--- config.mk ---
export PLATFORM = asap7
export DESIGN_NAME = led_hold_ctrl
export DESIGN_NICKNAME = d
export VERILOG_FILES = /design/src/rtl/led_hold_pkg.sv /design/src/rtl/led_hold_chan.sv /design/src/rtl/led_hold_ctrl.sv
export SDC_FILE = /design/constraint.sdc
export NUM_CORES = 1
export LEC_CHECK = 0
export BUFFER_PORTS_ARGS = -buffer_cell BUFx2_ASAP7_75t_R
export CORE_UTILIZATION = 39
export CORNER = TC
export CTS_CLUSTER_SIZE = 20
export DETAILED_ROUTE_END_ITERATION = 8
export MAX_ROUTING_LAYER = M5
export PLACE_DENSITY = 0.62
export SLEW_MARGIN = 20
export SYNTH_ARGS = -nofsm -noshare
export SYNTH_HDL_FRONTEND = slang
export SYNTH_SLANG_ARGS = --single-unit
--- constraint.sdc ---
# times in ps, capacitances in fF
create_clock -name clk -period 190 [get_ports clk]
set_input_delay 38 -clock clk [delete_from_list [all_inputs] [get_ports clk]]
set_output_delay 38 -clock clk [all_outputs]
set_load 5 [all_outputs]
--- src/rtl/led_hold_pkg.sv ---
// Shared types and width helpers for the multi-channel LED hold controller.
package led_hold_pkg;

  typedef enum logic [1:0] {
    IDLE  = 2'd0,
    HOLD  = 2'd1,
    BLINK = 2'd2
  } led_state_t;

  // Hold counter width: enough bits to hold HOLD_CYCLES-1, never narrower than 1.
  function automatic int calc_hcw(input int hold_cycles);
    int w;
    w = $clog2(hold_cycles);
    return (w < 1) ? 1 : w;
  endfunction

  // Blink phase counter width: enough bits to hold BLINK_HALF-1, never narrower than 1.
  function automatic int calc_bcw(input int blink_half);
    int w;
    w = $clog2(blink_half);
    return (w < 1) ? 1 : w;
  endfunction

endpackage

--- src/rtl/led_hold_chan.sv ---
// One LED channel: IDLE/HOLD(/BLINK) FSM with hold counter and, when
// LED_HOLD_BLINK_EN is defined, a blink phase counter. All outputs registered.
module led_hold_chan
  import led_hold_pkg::*;
#(
  parameter int HOLD_CYCLES = 10,
  parameter int BLINK_HALF  = 2
) (
  input  logic clk,
  input  logic i_reset,
  input  logic i_trig,
  input  logic i_clr,
  input  logic i_mode,
  output logic o_led,
  output logic o_busy,
  output logic o_done
);

  localparam int HCW = calc_hcw(HOLD_CYCLES);
  localparam logic [HCW-1:0] HOLD_LOAD = HCW'(HOLD_CYCLES - 1);

  led_state_t     r_state;
  logic [HCW-1:0] r_hold_cnt;
  logic           r_led;
  logic           r_busy;
  logic           r_done;
  led_state_t     w_trig_state;

`ifdef LED_HOLD_BLINK_EN
  localparam int BCW = calc_bcw(BLINK_HALF);
  localparam logic [BCW-1:0] PHASE_LOAD = BCW'(BLINK_HALF - 1);

  logic [BCW-1:0] r_phase_cnt;

  assign w_trig_state = i_mode ? BLINK : HOLD;
`else
  // Solid-only build: mode is accepted on the port but has no effect.
  localparam int BLINK_HALF_UNUSED = BLINK_HALF;
  logic w_mode_unused;

  assign w_mode_unused = i_mode;
  assign w_trig_state  = HOLD;
`endif

  // Channel FSM: reset, then clr, then trig/retrigger, then countdown and expiry.
  always_ff @(posedge clk) begin
    if (!i_reset) begin
      r_state    <= IDLE;
      r_hold_cnt <= '0;
      r_led      <= 1'b0;
      r_busy     <= 1'b0;
      r_done     <= 1'b0;
`ifdef LED_HOLD_BLINK_EN
      r_phase_cnt <= '0;
`endif
    end else if (i_clr) begin
      r_state    <= IDLE;
      r_hold_cnt <= '0;
      r_led      <= 1'b0;
      r_busy     <= 1'b0;
      r_done     <= 1'b0;
`ifdef LED_HOLD_BLINK_EN
      r_phase_cnt <= '0;
`endif
    end else begin
      r_done <= 1'b0;
      case (r_state)
        IDLE, HOLD, BLINK: begin
          if (i_trig) begin
            // Start or extend: reload the window and restart the pattern lit.
            r_state    <= w_trig_state;
            r_hold_cnt <= HOLD_LOAD;
            r_led      <= 1'b1;
            r_busy     <= 1'b1;
`ifdef LED_HOLD_BLINK_EN
            r_phase_cnt <= PHASE_LOAD;
`endif
          end else if (r_state == IDLE) begin
            r_led  <= 1'b0;
            r_busy <= 1'b0;
          end else if (r_hold_cnt == '0) begin
            // Natural expiry: LED off and done pulse on the same edge busy falls.
            r_state <= IDLE;
            r_led   <= 1'b0;
            r_busy  <= 1'b0;
            r_done  <= 1'b1;
          end else begin
            r_hold_cnt <= r_hold_cnt - HCW'(1);
`ifdef LED_HOLD_BLINK_EN
            if (r_state == BLINK) begin
              if (r_phase_cnt == '0) begin
                r_led       <= ~r_led;
                r_phase_cnt <= PHASE_LOAD;
              end else begin
                r_phase_cnt <= r_phase_cnt - BCW'(1);
              end
            end else begin
              r_led <= 1'b1;
            end
`else
            r_led <= 1'b1;
`endif
          end
        end
        default: begin
          r_state    <= IDLE;
          r_hold_cnt <= '0;
          r_led      <= 1'b0;
          r_busy     <= 1'b0;
        end
      endcase
    end
  end

  assign o_led  = r_led;
  assign o_busy = r_busy;
  assign o_done = r_done;

endmodule

--- src/rtl/led_hold_ctrl.sv ---
// Multi-channel LED hold controller: NUM_CH independent led_hold_chan instances.
// Blink support is compiled in when LED_HOLD_BLINK_EN is defined.
module led_hold_ctrl
  import led_hold_pkg::*;
#(
  parameter int NUM_CH      = 4,
  parameter int HOLD_CYCLES = 10,
  parameter int BLINK_HALF  = 2
) (
  input  logic              clk,
  input  logic              reset,
  input  logic [NUM_CH-1:0] trig,
  input  logic [NUM_CH-1:0] clr,
  input  logic [NUM_CH-1:0] mode,
  output logic [NUM_CH-1:0] LED,
  output logic [NUM_CH-1:0] busy,
  output logic [NUM_CH-1:0] done
);

  for (genvar g = 0; g < NUM_CH; g++) begin : g_chan
    led_hold_chan #(
      .HOLD_CYCLES (HOLD_CYCLES),
      .BLINK_HALF  (BLINK_HALF)
    ) u_chan (
      .clk     (clk),
      .i_reset (reset),
      .i_trig  (trig[g]),
      .i_clr   (clr[g]),
      .i_mode  (mode[g]),
      .o_led   (LED[g]),
      .o_busy  (busy[g]),
      .o_done  (done[g])
    );
  end

endmodule

==> results.cfg, run 1 <==
[setup_path]
cp_max_fo = 5
crit_type = register to register
start_kind = register
critPathCaptureType = register
path_cells = NAND2x2 > OR5x1 > OA211x2
crit_required_ps = 238
cpMaxStageDelayCell = DFFHQNx1
cp.arrival_ps = 230
slowest_delay_ps = 72
crit_family = flip-flops
rrSetupSlack_ps = 8
path_buf_inv = 0

[layout]
register_area_um2 = 9.33
fin_nets = 208
drive_gt1_share_pct = 33.3
n_antenna_cell = 0
num-fill-cells = 281
multi_input_area_um2 = 9.36
syn_to_final_growth_pct = 15.4

[synthesis]
ys.flop_type = DFFHQNx1
synth_area_leader_cell = DFFHQNx1
postSynthAreaPerCell_um2 = 0.124
yosys.area.top_type_share_pct = 43.4
synth_nets = 187
yosysWarningCount = 1
yosysSeqAreaShare_pct = 43.4
synth.cell_area_um2 = 21.5
synthArstFlopShare_pct = 0
synth_area_leaders = DFFHQNx1 (43%), INVx1 (7.9%), OA21x2 (7.6%), BUFx2 (4.1%), AND4x1 (3.8%)
synth_cells = 173
ys_ff_latch = 32
synth_cell_types = 27

[detailed_routing]
drt-total-wl_um = 332
drc = 0
dr.pass1.iters = 3
vias = 1415
postRouteAntennaNets = 0
first_iter_violations = 13
wl_per_cell_um = 1.33
viasPerCell = 5.68

[timing]
relSlewSlack_pct = 80.6
period_share_pct = 95.7
setup-tns-final_ps = 0
skew_ps = 4.79
finalHoldViolations = 0
slew_viol_final = 0
fmax_mhz = 5500
period_minus_slack_ps = 182
tightest_slew_ps = 62.1
rsz0062_at_grt = false
setup_violations = 0

[floorplan]
die_y_um = 9.42
core-area_um2 = 53.5
die-area_um2 = 88.7
chipWidth_um = 9.42
start_util_pct = 40.1
rows = 27
ios = 26

[clocking]
clock-root-buffer = BUFx2
cts_tree = built
insertion_delay_ps = 50
clock_path_buffers = 2
clkSlewWorstSetupHoldPaths_ps = 31
cts_sinks = 32
h-tree-depth = 2
cts_made_buffers = 5

[placed_design]
dp_hpwl_um = 252
gp_congestion = 0.580
io_buffers = 21

[min_path]
hp-class = primary input to register

[power_and_ir_drop]
power.total_mw = 0.367
power_density_nw_per_um2 = 14800
peakVddDrop_v = 0.00332
power_leakage_nw = 20.6

[global_routing]
grt_start_max_net_pins = 13
grt_pass1_vias = 1440
grt_first_pass_wirelength_um = 572
overflow = 0
track_usage_pct = 6.37

[flow_run]
maxCapViolCount = 0

[run_status]
status = completed
## synthesized netlist by cell type, drive strengths merged (4+ instances only)
cell type,count
NAND2,7
AND4,9
AND3,6
INV,39
OR3,8
AND2,4
DFFHQN,32
OA21,16
AO21,5
AOI21,7
NOR2,7
BUF,14
## repair_timing
item | CTS | global route
hold buffers | 1 | 0
hold endpoints to repair | 1 | 0
setup buffers | 0 | 1
endpoints found under the setup margin | 0 | 4
gates resized for setup | 0 | 4
## cell type report
class | count | share of cell area (%)
flip-flops and latches | 32 | 37.6
clock buffers | 8 | 2.53
repair buffers | 28 | 8.82
multi-input cells | 88 | 37.8
inverters | 39 | 6.88
well taps | 54 | 6.35
## layout by cell type (no fill, tap or decap)
cell and count:
AO21x1 5, BUFx4f 1, OAI21x1 1, OA21x2 16
OR4x2 1, INVx1 39, DFFHQNx1 32, NOR3x1 1
NAND2x1 6, OR4x1 2, AND2x2 4, AOI211x1 1
OA31x2 3, AND4x2 1, BUFx2 25, AND4x1 8
BUFx3 10, OA211x2 3, AOI21x1 7, AO32x1 2
NAND2x2 1, OR5x1 1, AND5x1 3, AOI221x1 1
AND3x1 6, NOR2x1 7, OR3x1 8
## worst paths after layout
path / from / to / depth (start not counted)
worst max-delay path: g_chan[0].u_chan.r_hold_cnt[0] / g_chan[0].u_chan.r_hold_cnt[3] / 3
worst min register to register: g_chan[2].u_chan.o_busy / g_chan[2].u_chan.o_busy / 2
worst min-delay path: clr[3] / g_chan[3].u_chan.r_hold_cnt[1] / 3
worst max register to register: g_chan[0].u_chan.r_hold_cnt[0] / g_chan[0].u_chan.r_hold_cnt[3] / 3
## cell families (layout without fill, tap and decap cells)
logic type | count (synthesis) | after routing | share of synthesized area [%]
buffers and inverters | 53 | 75 | 13.0
AOI/OAI and AO/OA | 39 | 39 | 21.5
and+or+nand+nor | 49 | 49 | 22.1
DFF | 32 | 32 | 43.4
## through the flow
stage          std cells  setup WS [ps]  instance area, um^2  utilization, %  hold WS [ps]
3_5_place_dp         239           10.9                 23.9            44.7          55.4
4_1_cts              248           2.13                 24.6            46.0          7.02
2_1_floorplan        173           11.9                 21.5               -          34.5
5_1_grt              249           1.28                 24.8            46.3          6.86
3_3_place_gp         239           15.8                 23.9            44.7          55.4
6_report             249           8.08                 24.8            46.3          7.81
## tightest hold or removal path, stage by stage
cell	delay, ps
BUFx2	14
OR3x1	15
AOI21x1	8
## power by group
part	internal [mW]	switching, mW
combinational	0.0204	0.0267
sequential	0.204	0.00504
clock	0.0466	0.0647
total	0.271	0.0964
## metal layers
metal,track usage [%],up-vias,wire (um)
M1,-,610,-
M2,10.2,732,132
M3,9.56,59,162
M4,2.42,14,26
M5,1.70,0,10
M6,-,0,0
M7,-,-,0
## registers in the layout, summed over array words and instances, names as in the netlist
name	count
g_chan.u_chan.r_hold_cnt	16
g_chan.u_chan.o_busy	4
g_chan.u_chan.o_done	4
g_chan.u_chan.o_led	4
g_chan.u_chan.r_state	4
No activity file was read; power rests on OpenSTA's default activity.
==> run 2: changes to the inputs <==
--- a/config.mk
+++ b/config.mk
@@ -8,10 +8,11 @@
 export BUFFER_PORTS_ARGS = -buffer_cell BUFx2_ASAP7_75t_R
 export CORE_UTILIZATION = 39
 export CORNER = TC
+export CTS_BUF_LIST = BUFx16f_ASAP7_75t_R
 export CTS_CLUSTER_SIZE = 20
 export DETAILED_ROUTE_END_ITERATION = 8
 export MAX_ROUTING_LAYER = M5
-export PLACE_DENSITY = 0.62
+export PLACE_DENSITY = 0.64
 export SLEW_MARGIN = 20
 export SYNTH_ARGS = -nofsm -noshare
 export SYNTH_HDL_FRONTEND = slang
==> constraint.sdc (replaced) <==
# times in ps, capacitances in fF
create_clock -name clk -period 150 [get_ports clk]
set_input_delay 30 -clock clk [delete_from_list [all_inputs] [get_ports clk]]
set_output_delay 30 -clock clk [all_outputs]
set_load 5 [all_outputs]
==> run 2 against run 1 <==
Effect of this change:
- the run now ends with setup timing unresolved
- combinational power grew 53%
- global-route usage grew 0.60 points
- register-to-register slack lost 24 ps
- sequential power grew 29%
- design area grew 14%
- clock skew shrank 3.0 ps
- wire length grew 5.1%
- non-clock buffer count grew 22
- clock-buffer cell count shrank 3
- highest routed layer unchanged
- sequential share of layout area shrank 4.6 points
- hold slack lost 1.3 ps
- worst setup slack lost 24 ps
==> results.cfg, run 2 (synthesis results as in run 1) <==
[setup_path]
path_cells = AND4x2 > OA21x2 > NOR2x1
path_buf_inv = 0
rrSetupSlack_ps = -16
crit_required_ps = 181
cp.arrival_ps = 197
cpMaxStageDelayCell = DFFHQNx1
slowest_delay_ps = 67
timing.rr.start = g_chan[1].u_chan.r_hold_cnt[0]
cp_max_fo = 6
start_kind = register
crit_family = flip-flops
crit_type = register to register
r2r-end = g_chan[1].u_chan.r_state[0]
reg2reg_depth = 3
critPathCaptureType = register

[placed_design]
place_ws_ps = -16.3
io_buffers = 21
dp_hpwl_um = 254
gp_congestion = 0.579

[timing]
setup_slack_ps = -16.4
slew_viol_final = 0
period_share_pct = 111
rsz0062_at_grt = true
hold_slack_ps = 6.53
tightest_slew_ps = 61.7
setup-tns-final_ps = -264
relSlewSlack_pct = 80.7
setup_violations = 36
skew_ps = 1.77
fmax_mhz = 6010
period_minus_slack_ps = 166
finalHoldViolations = 0

[layout]
drive_gt1_share_pct = 43.3
final_cell_mix = BUFx3 (40), INVx1 (34), DFFHQNx1 (32)
num-fill-cells = 285
layout_commonest_cell = BUFx3
largest_reg_flops = 16
n_antenna_cell = 0
syn_to_final_growth_pct = 31.4
fin_nets = 230
largest-register = g_chan.u_chan.r_hold_cnt

[detailed_routing]
first_iter_violations = 26
drt-total-wl_um = 349
vias = 1497
dr.pass1.iters = 4
wl_m2_um = 136
postRouteAntennaNets = 0
wl_per_cell_um = 1.29
wl_m3_um = 175
viasPerCell = 5.52
wl_m4_um = 21
drc = 0

[floorplan]
chipWidth_um = 9.42
ios = 26
die-area_um2 = 88.7
die_y_um = 9.42
start_util_pct = 40.1
rows = 27
core-area_um2 = 53.5

[power_and_ir_drop]
power_frac_seq_pct = 39.2
p_switching_mw = 0.155
power_leakage_nw = 27.2
power_density_nw_per_um2 = 24400
comb_power_share_pct = 10.4
peakVddDrop_v = 0.00821
intPower_mw = 0.534
p_sw_share_pct = 22.5
power.share.clock_pct = 50.4

[run_status]
violations = setup timing
status = complete, but fails checks

[global_routing]
grt_pass1_vias = 1473
overflow = 0
grt_start_max_net_pins = 11
grt_first_pass_wirelength_um = 611
track_usage_pct = 6.97

[min_path]
hp-class = primary input to register
hold_end = g_chan[1].u_chan.r_hold_cnt[1]
worstHoldPathCells = 2
hold_path_startpoint = trig[1]

[clocking]
clock-root-buffer = BUFx16f
cts_made_buffers = 5
cts_hold_buf = 0
clkSlewWorstSetupHoldPaths_ps = 10
clock_path_buffers = 2
cts_tree = built
h-tree-depth = 2
insertion_delay_ps = 39
cts_sinks = 32

[flow_run]
maxCapViolCount = 0
==> run 2: cell types whose count changed in the layout (fill, tap and decap cells not counted), moves of 2 or more <==
cell     before  now
BUFx2        25    9
INVx2         0    6
INVx3         0    2
BUFx3        10   40
BUFx16f       0    5
INVx1        39   34
==> run 2: how the worst max path moves through the flow <==
stage	from	endpoint	slack [ps]	cells past startpoint
6_report	g_chan[1].u_chan.r_hold_cnt[0]	g_chan[1].u_chan.r_state[0]	-16	3
5_1_grt	g_chan[1].u_chan.r_hold_cnt[0]	g_chan[1].u_chan.r_state[0]	-20	3
4_1_cts	g_chan[0].u_chan.r_hold_cnt[0]	g_chan[0].u_chan.r_hold_cnt[3]	-14	3
3_5_place_dp	g_chan[3].u_chan.r_hold_cnt[0]	g_chan[3].u_chan.r_hold_cnt[1]	-16	3
3_3_place_gp	g_chan[3].u_chan.r_hold_cnt[0]	g_chan[3].u_chan.r_hold_cnt[1]	-15	3
2_1_floorplan	g_chan[3].u_chan.r_state[0]	g_chan[3].u_chan.r_hold_cnt[2]	-27	3
==> run 2: repair_timing <==
action                                  CTS  global route
endpoints found under the setup margin   40            43
gates resized for setup                  16             0
hold endpoints to repair                  0             0
pin swaps                                19            18
setup buffers                            11             3
==> run 2: routing by layer <==
metal	GRT usage, %	vias up	part of all wire (%)
M5	2.48	0	4.3
M2	10.3	772	39
M1	-	654	-
M3	10.9	53	50
M6	-	0	0
M4	2.47	18	6.0
M7	-	-	0
==> run 2: worst reg2reg max path: stages (launching register included) <==
cell      delay (ps)
DFFHQNx1          67
AND4x2            51
OA21x2            29
NOR2x1            10
==> run 2: power groups by stage <==
stage	combinational, mW	sequential [mW]	clock, mW
6_report	0.0720	0.270	0.347
5_1_grt	0.0752	0.270	0.362
4_1_cts	0.0711	0.270	0.352
3_5_place_dp	0.0643	0.276	0
3_3_place_gp	0.0637	0.275	0
2_1_floorplan	0.0465	0.276	0
==> run 2: cell type report <==
class                   count  area (um^2)  area share, %
multi-input cells          88         9.43           33.4
clock inverters             3        0.190          0.671
well taps                  54         1.57           5.58
flip-flops and latches     32         9.33           33.1
repair buffers             50         4.30           15.2
inverters                  39         1.79           6.35
clock buffers               5         1.60           5.68
==> run 2: through the flow <==
step                      total power [mW]  util, %  instance area, um^2  cells
after global placement               0.339     46.7                 25.0    250
after floorplan                      0.322        -                 21.5    173
after CTS                            0.693     52.4                 28.1    269
final                                0.689     52.7                 28.2    271
after global routing                 0.707     52.7                 28.2    271
after detailed placement             0.340     46.7                 25.0    250
==> run 3: changes to the inputs <==
--- a/config.mk
+++ b/config.mk
@@ -6,6 +6,7 @@
 export NUM_CORES = 1
 export LEC_CHECK = 0
 export BUFFER_PORTS_ARGS = -buffer_cell BUFx2_ASAP7_75t_R
+export CORE_ASPECT_RATIO = 1.1
 export CORE_UTILIZATION = 39
 export CORNER = TC
 export CTS_BUF_LIST = BUFx16f_ASAP7_75t_R
==> run 3 against run 2 <==
Effect of this change:
- the run still ends with setup timing unresolved
- sequential share of layout area up 0.31 points
- cell count fell by 0.74%
- clock skew hardly changed
- worst setup slack barely moved
- clock power is 3% lower
- combinational power is 2% lower
- clock-buffer cell count unchanged
- via count shrank 1.9%
- non-clock buffer count is 3 lower
- sequential power about the same
- design area shrank 0.93%
- hold slack gained 0.61 ps
==> results.cfg, run 3 (synthesis results as in run 1) <==
[timing]
finalHoldViolations = 0
setup_violations = 36
period_share_pct = 111
slew_viol_final = 0
rsz0062_at_grt = true
relSlewSlack_pct = 81.3
fmax_mhz = 6010
tightest_slew_ps = 59.8
setup-tns-final_ps = -243
skew_ps = 1.76
setup_slack_ps = -16.3
period_minus_slack_ps = 166
hold_slack_ps = 7.14

[layout]
num-fill-cells = 267
final_cell_mix = BUFx3 (37), INVx1 (33), DFFHQNx1 (32)
final_util_pct = 52.7
largest_reg_flops = 16
fin_nets = 227
finalNonFillerCells = 269
largest-register = g_chan.u_chan.r_hold_cnt
layout_commonest_cell = BUFx3
n_antenna_cell = 0
fin_area_um2 = 28.0
drive_gt1_share_pct = 42.7
syn_to_final_growth_pct = 30.2

[clocking]
cts_sinks = 32
clock_path_buffers = 2
cts_tree = built
clock-root-buffer = BUFx16f
cts_made_buffers = 5
insertion_delay_ps = 39
clkSlewWorstSetupHoldPaths_ps = 9
cts_hold_buf = 0
h-tree-depth = 2

[detailed_routing]
drt-total-wl_um = 335
wl_per_cell_um = 1.25
viasPerCell = 5.46
drc = 0
dr.pass1.iters = 4
postRouteAntennaNets = 0
first_iter_violations = 12
vias = 1469

[setup_path]
start_kind = register
crit_required_ps = 183
cp.arrival_ps = 199
path_cells = NAND2x2 > OR5x1 > OA211x2
cp_max_fo = 5
crit_type = register to register
slowest_delay_ps = 66
critPathCaptureType = register
path_buf_inv = 0
cpMaxStageDelayCell = DFFHQNx1
crit_family = flip-flops

[run_status]
status = complete, but fails checks
violations = setup timing

[placed_design]
place_ws_ps = -15.4
gp_congestion = 0.584
dp_hpwl_um = 262
post_dp_cell_area_um2 = 25.2
dp_cells = 253
io_buffers = 21

[floorplan]
ios = 26
start_util_pct = 40.5
die-area_um2 = 88.8
core-area_um2 = 53.1
rows = 28
die_y_um = 9.78
chipWidth_um = 9.08

[power_and_ir_drop]
power_density_nw_per_um2 = 24300
power_leakage_nw = 26.7
power.total_mw = 0.679
peakVddDrop_v = 0.00722

[global_routing]
grt_start_max_net_pins = 11
grt_first_pass_wirelength_um = 585
overflow = 0
track_usage_pct = 6.67
grt_pass1_vias = 1472

[flow_run]
maxCapViolCount = 0

[min_path]
hp-class = primary input to register
==> run 3: layer usage <==
layer	vias to the layer above	global-route usage (%)	wire length (um)	part of all wire, %
M1	647	-	-	-
M2	749	9.39	124	37
M3	53	11.1	176	53
M4	20	2.40	21	6.3
M5	0	1.99	12	3.6
M6	0	-	0	0
M7	-	-	0	0
==> run 3: repair_timing <==
item,in CTS,in global routing
resized for setup,17,0
setup buffers,9,0
endpoints found under the setup margin,42,43
pin swaps,24,9
==> run 3: path summary, 6_finish.rpt <==
kind / from / to / slack [ps] / cells after the start
max: g_chan[0].u_chan.r_hold_cnt[0] / g_chan[0].u_chan.r_hold_cnt[3] / -16 / 3
min: trig[1] / g_chan[1].u_chan.r_hold_cnt[1] / 7 / 2
max reg2reg: g_chan[0].u_chan.r_hold_cnt[0] / g_chan[0].u_chan.r_hold_cnt[3] / -16 / 3
min reg2reg: g_chan[2].u_chan.o_busy / g_chan[2].u_chan.o_busy / 70 / 2
==> run 3: cell type report <==
class,instances,area [um^2],share of cell area (%)
sequential,32,9.33,33.4
clock buffer,5,1.60,5.74
timing repair buffer,47,4.04,14.4
clock inverter,2,0.117,0.417
inverter,39,1.81,6.47
multi-input combinational,88,9.43,33.7
tap,56,1.63,5.84
==> run 3: worst register-to-register path, delay by kind of cell (launching register included) <==
kind	cells	stage delay [ps]
AO/OA/AOI/OAI	1	36
flip-flops	1	66
AND/OR/NAND/NOR	2	58
==> run 3: power by group <==
group          switching [mW]  internal (mW)  leakage [nW]
sequential            0.00629          0.264          7.11
clock                   0.105          0.233          2.66
combinational          0.0362         0.0343          16.9
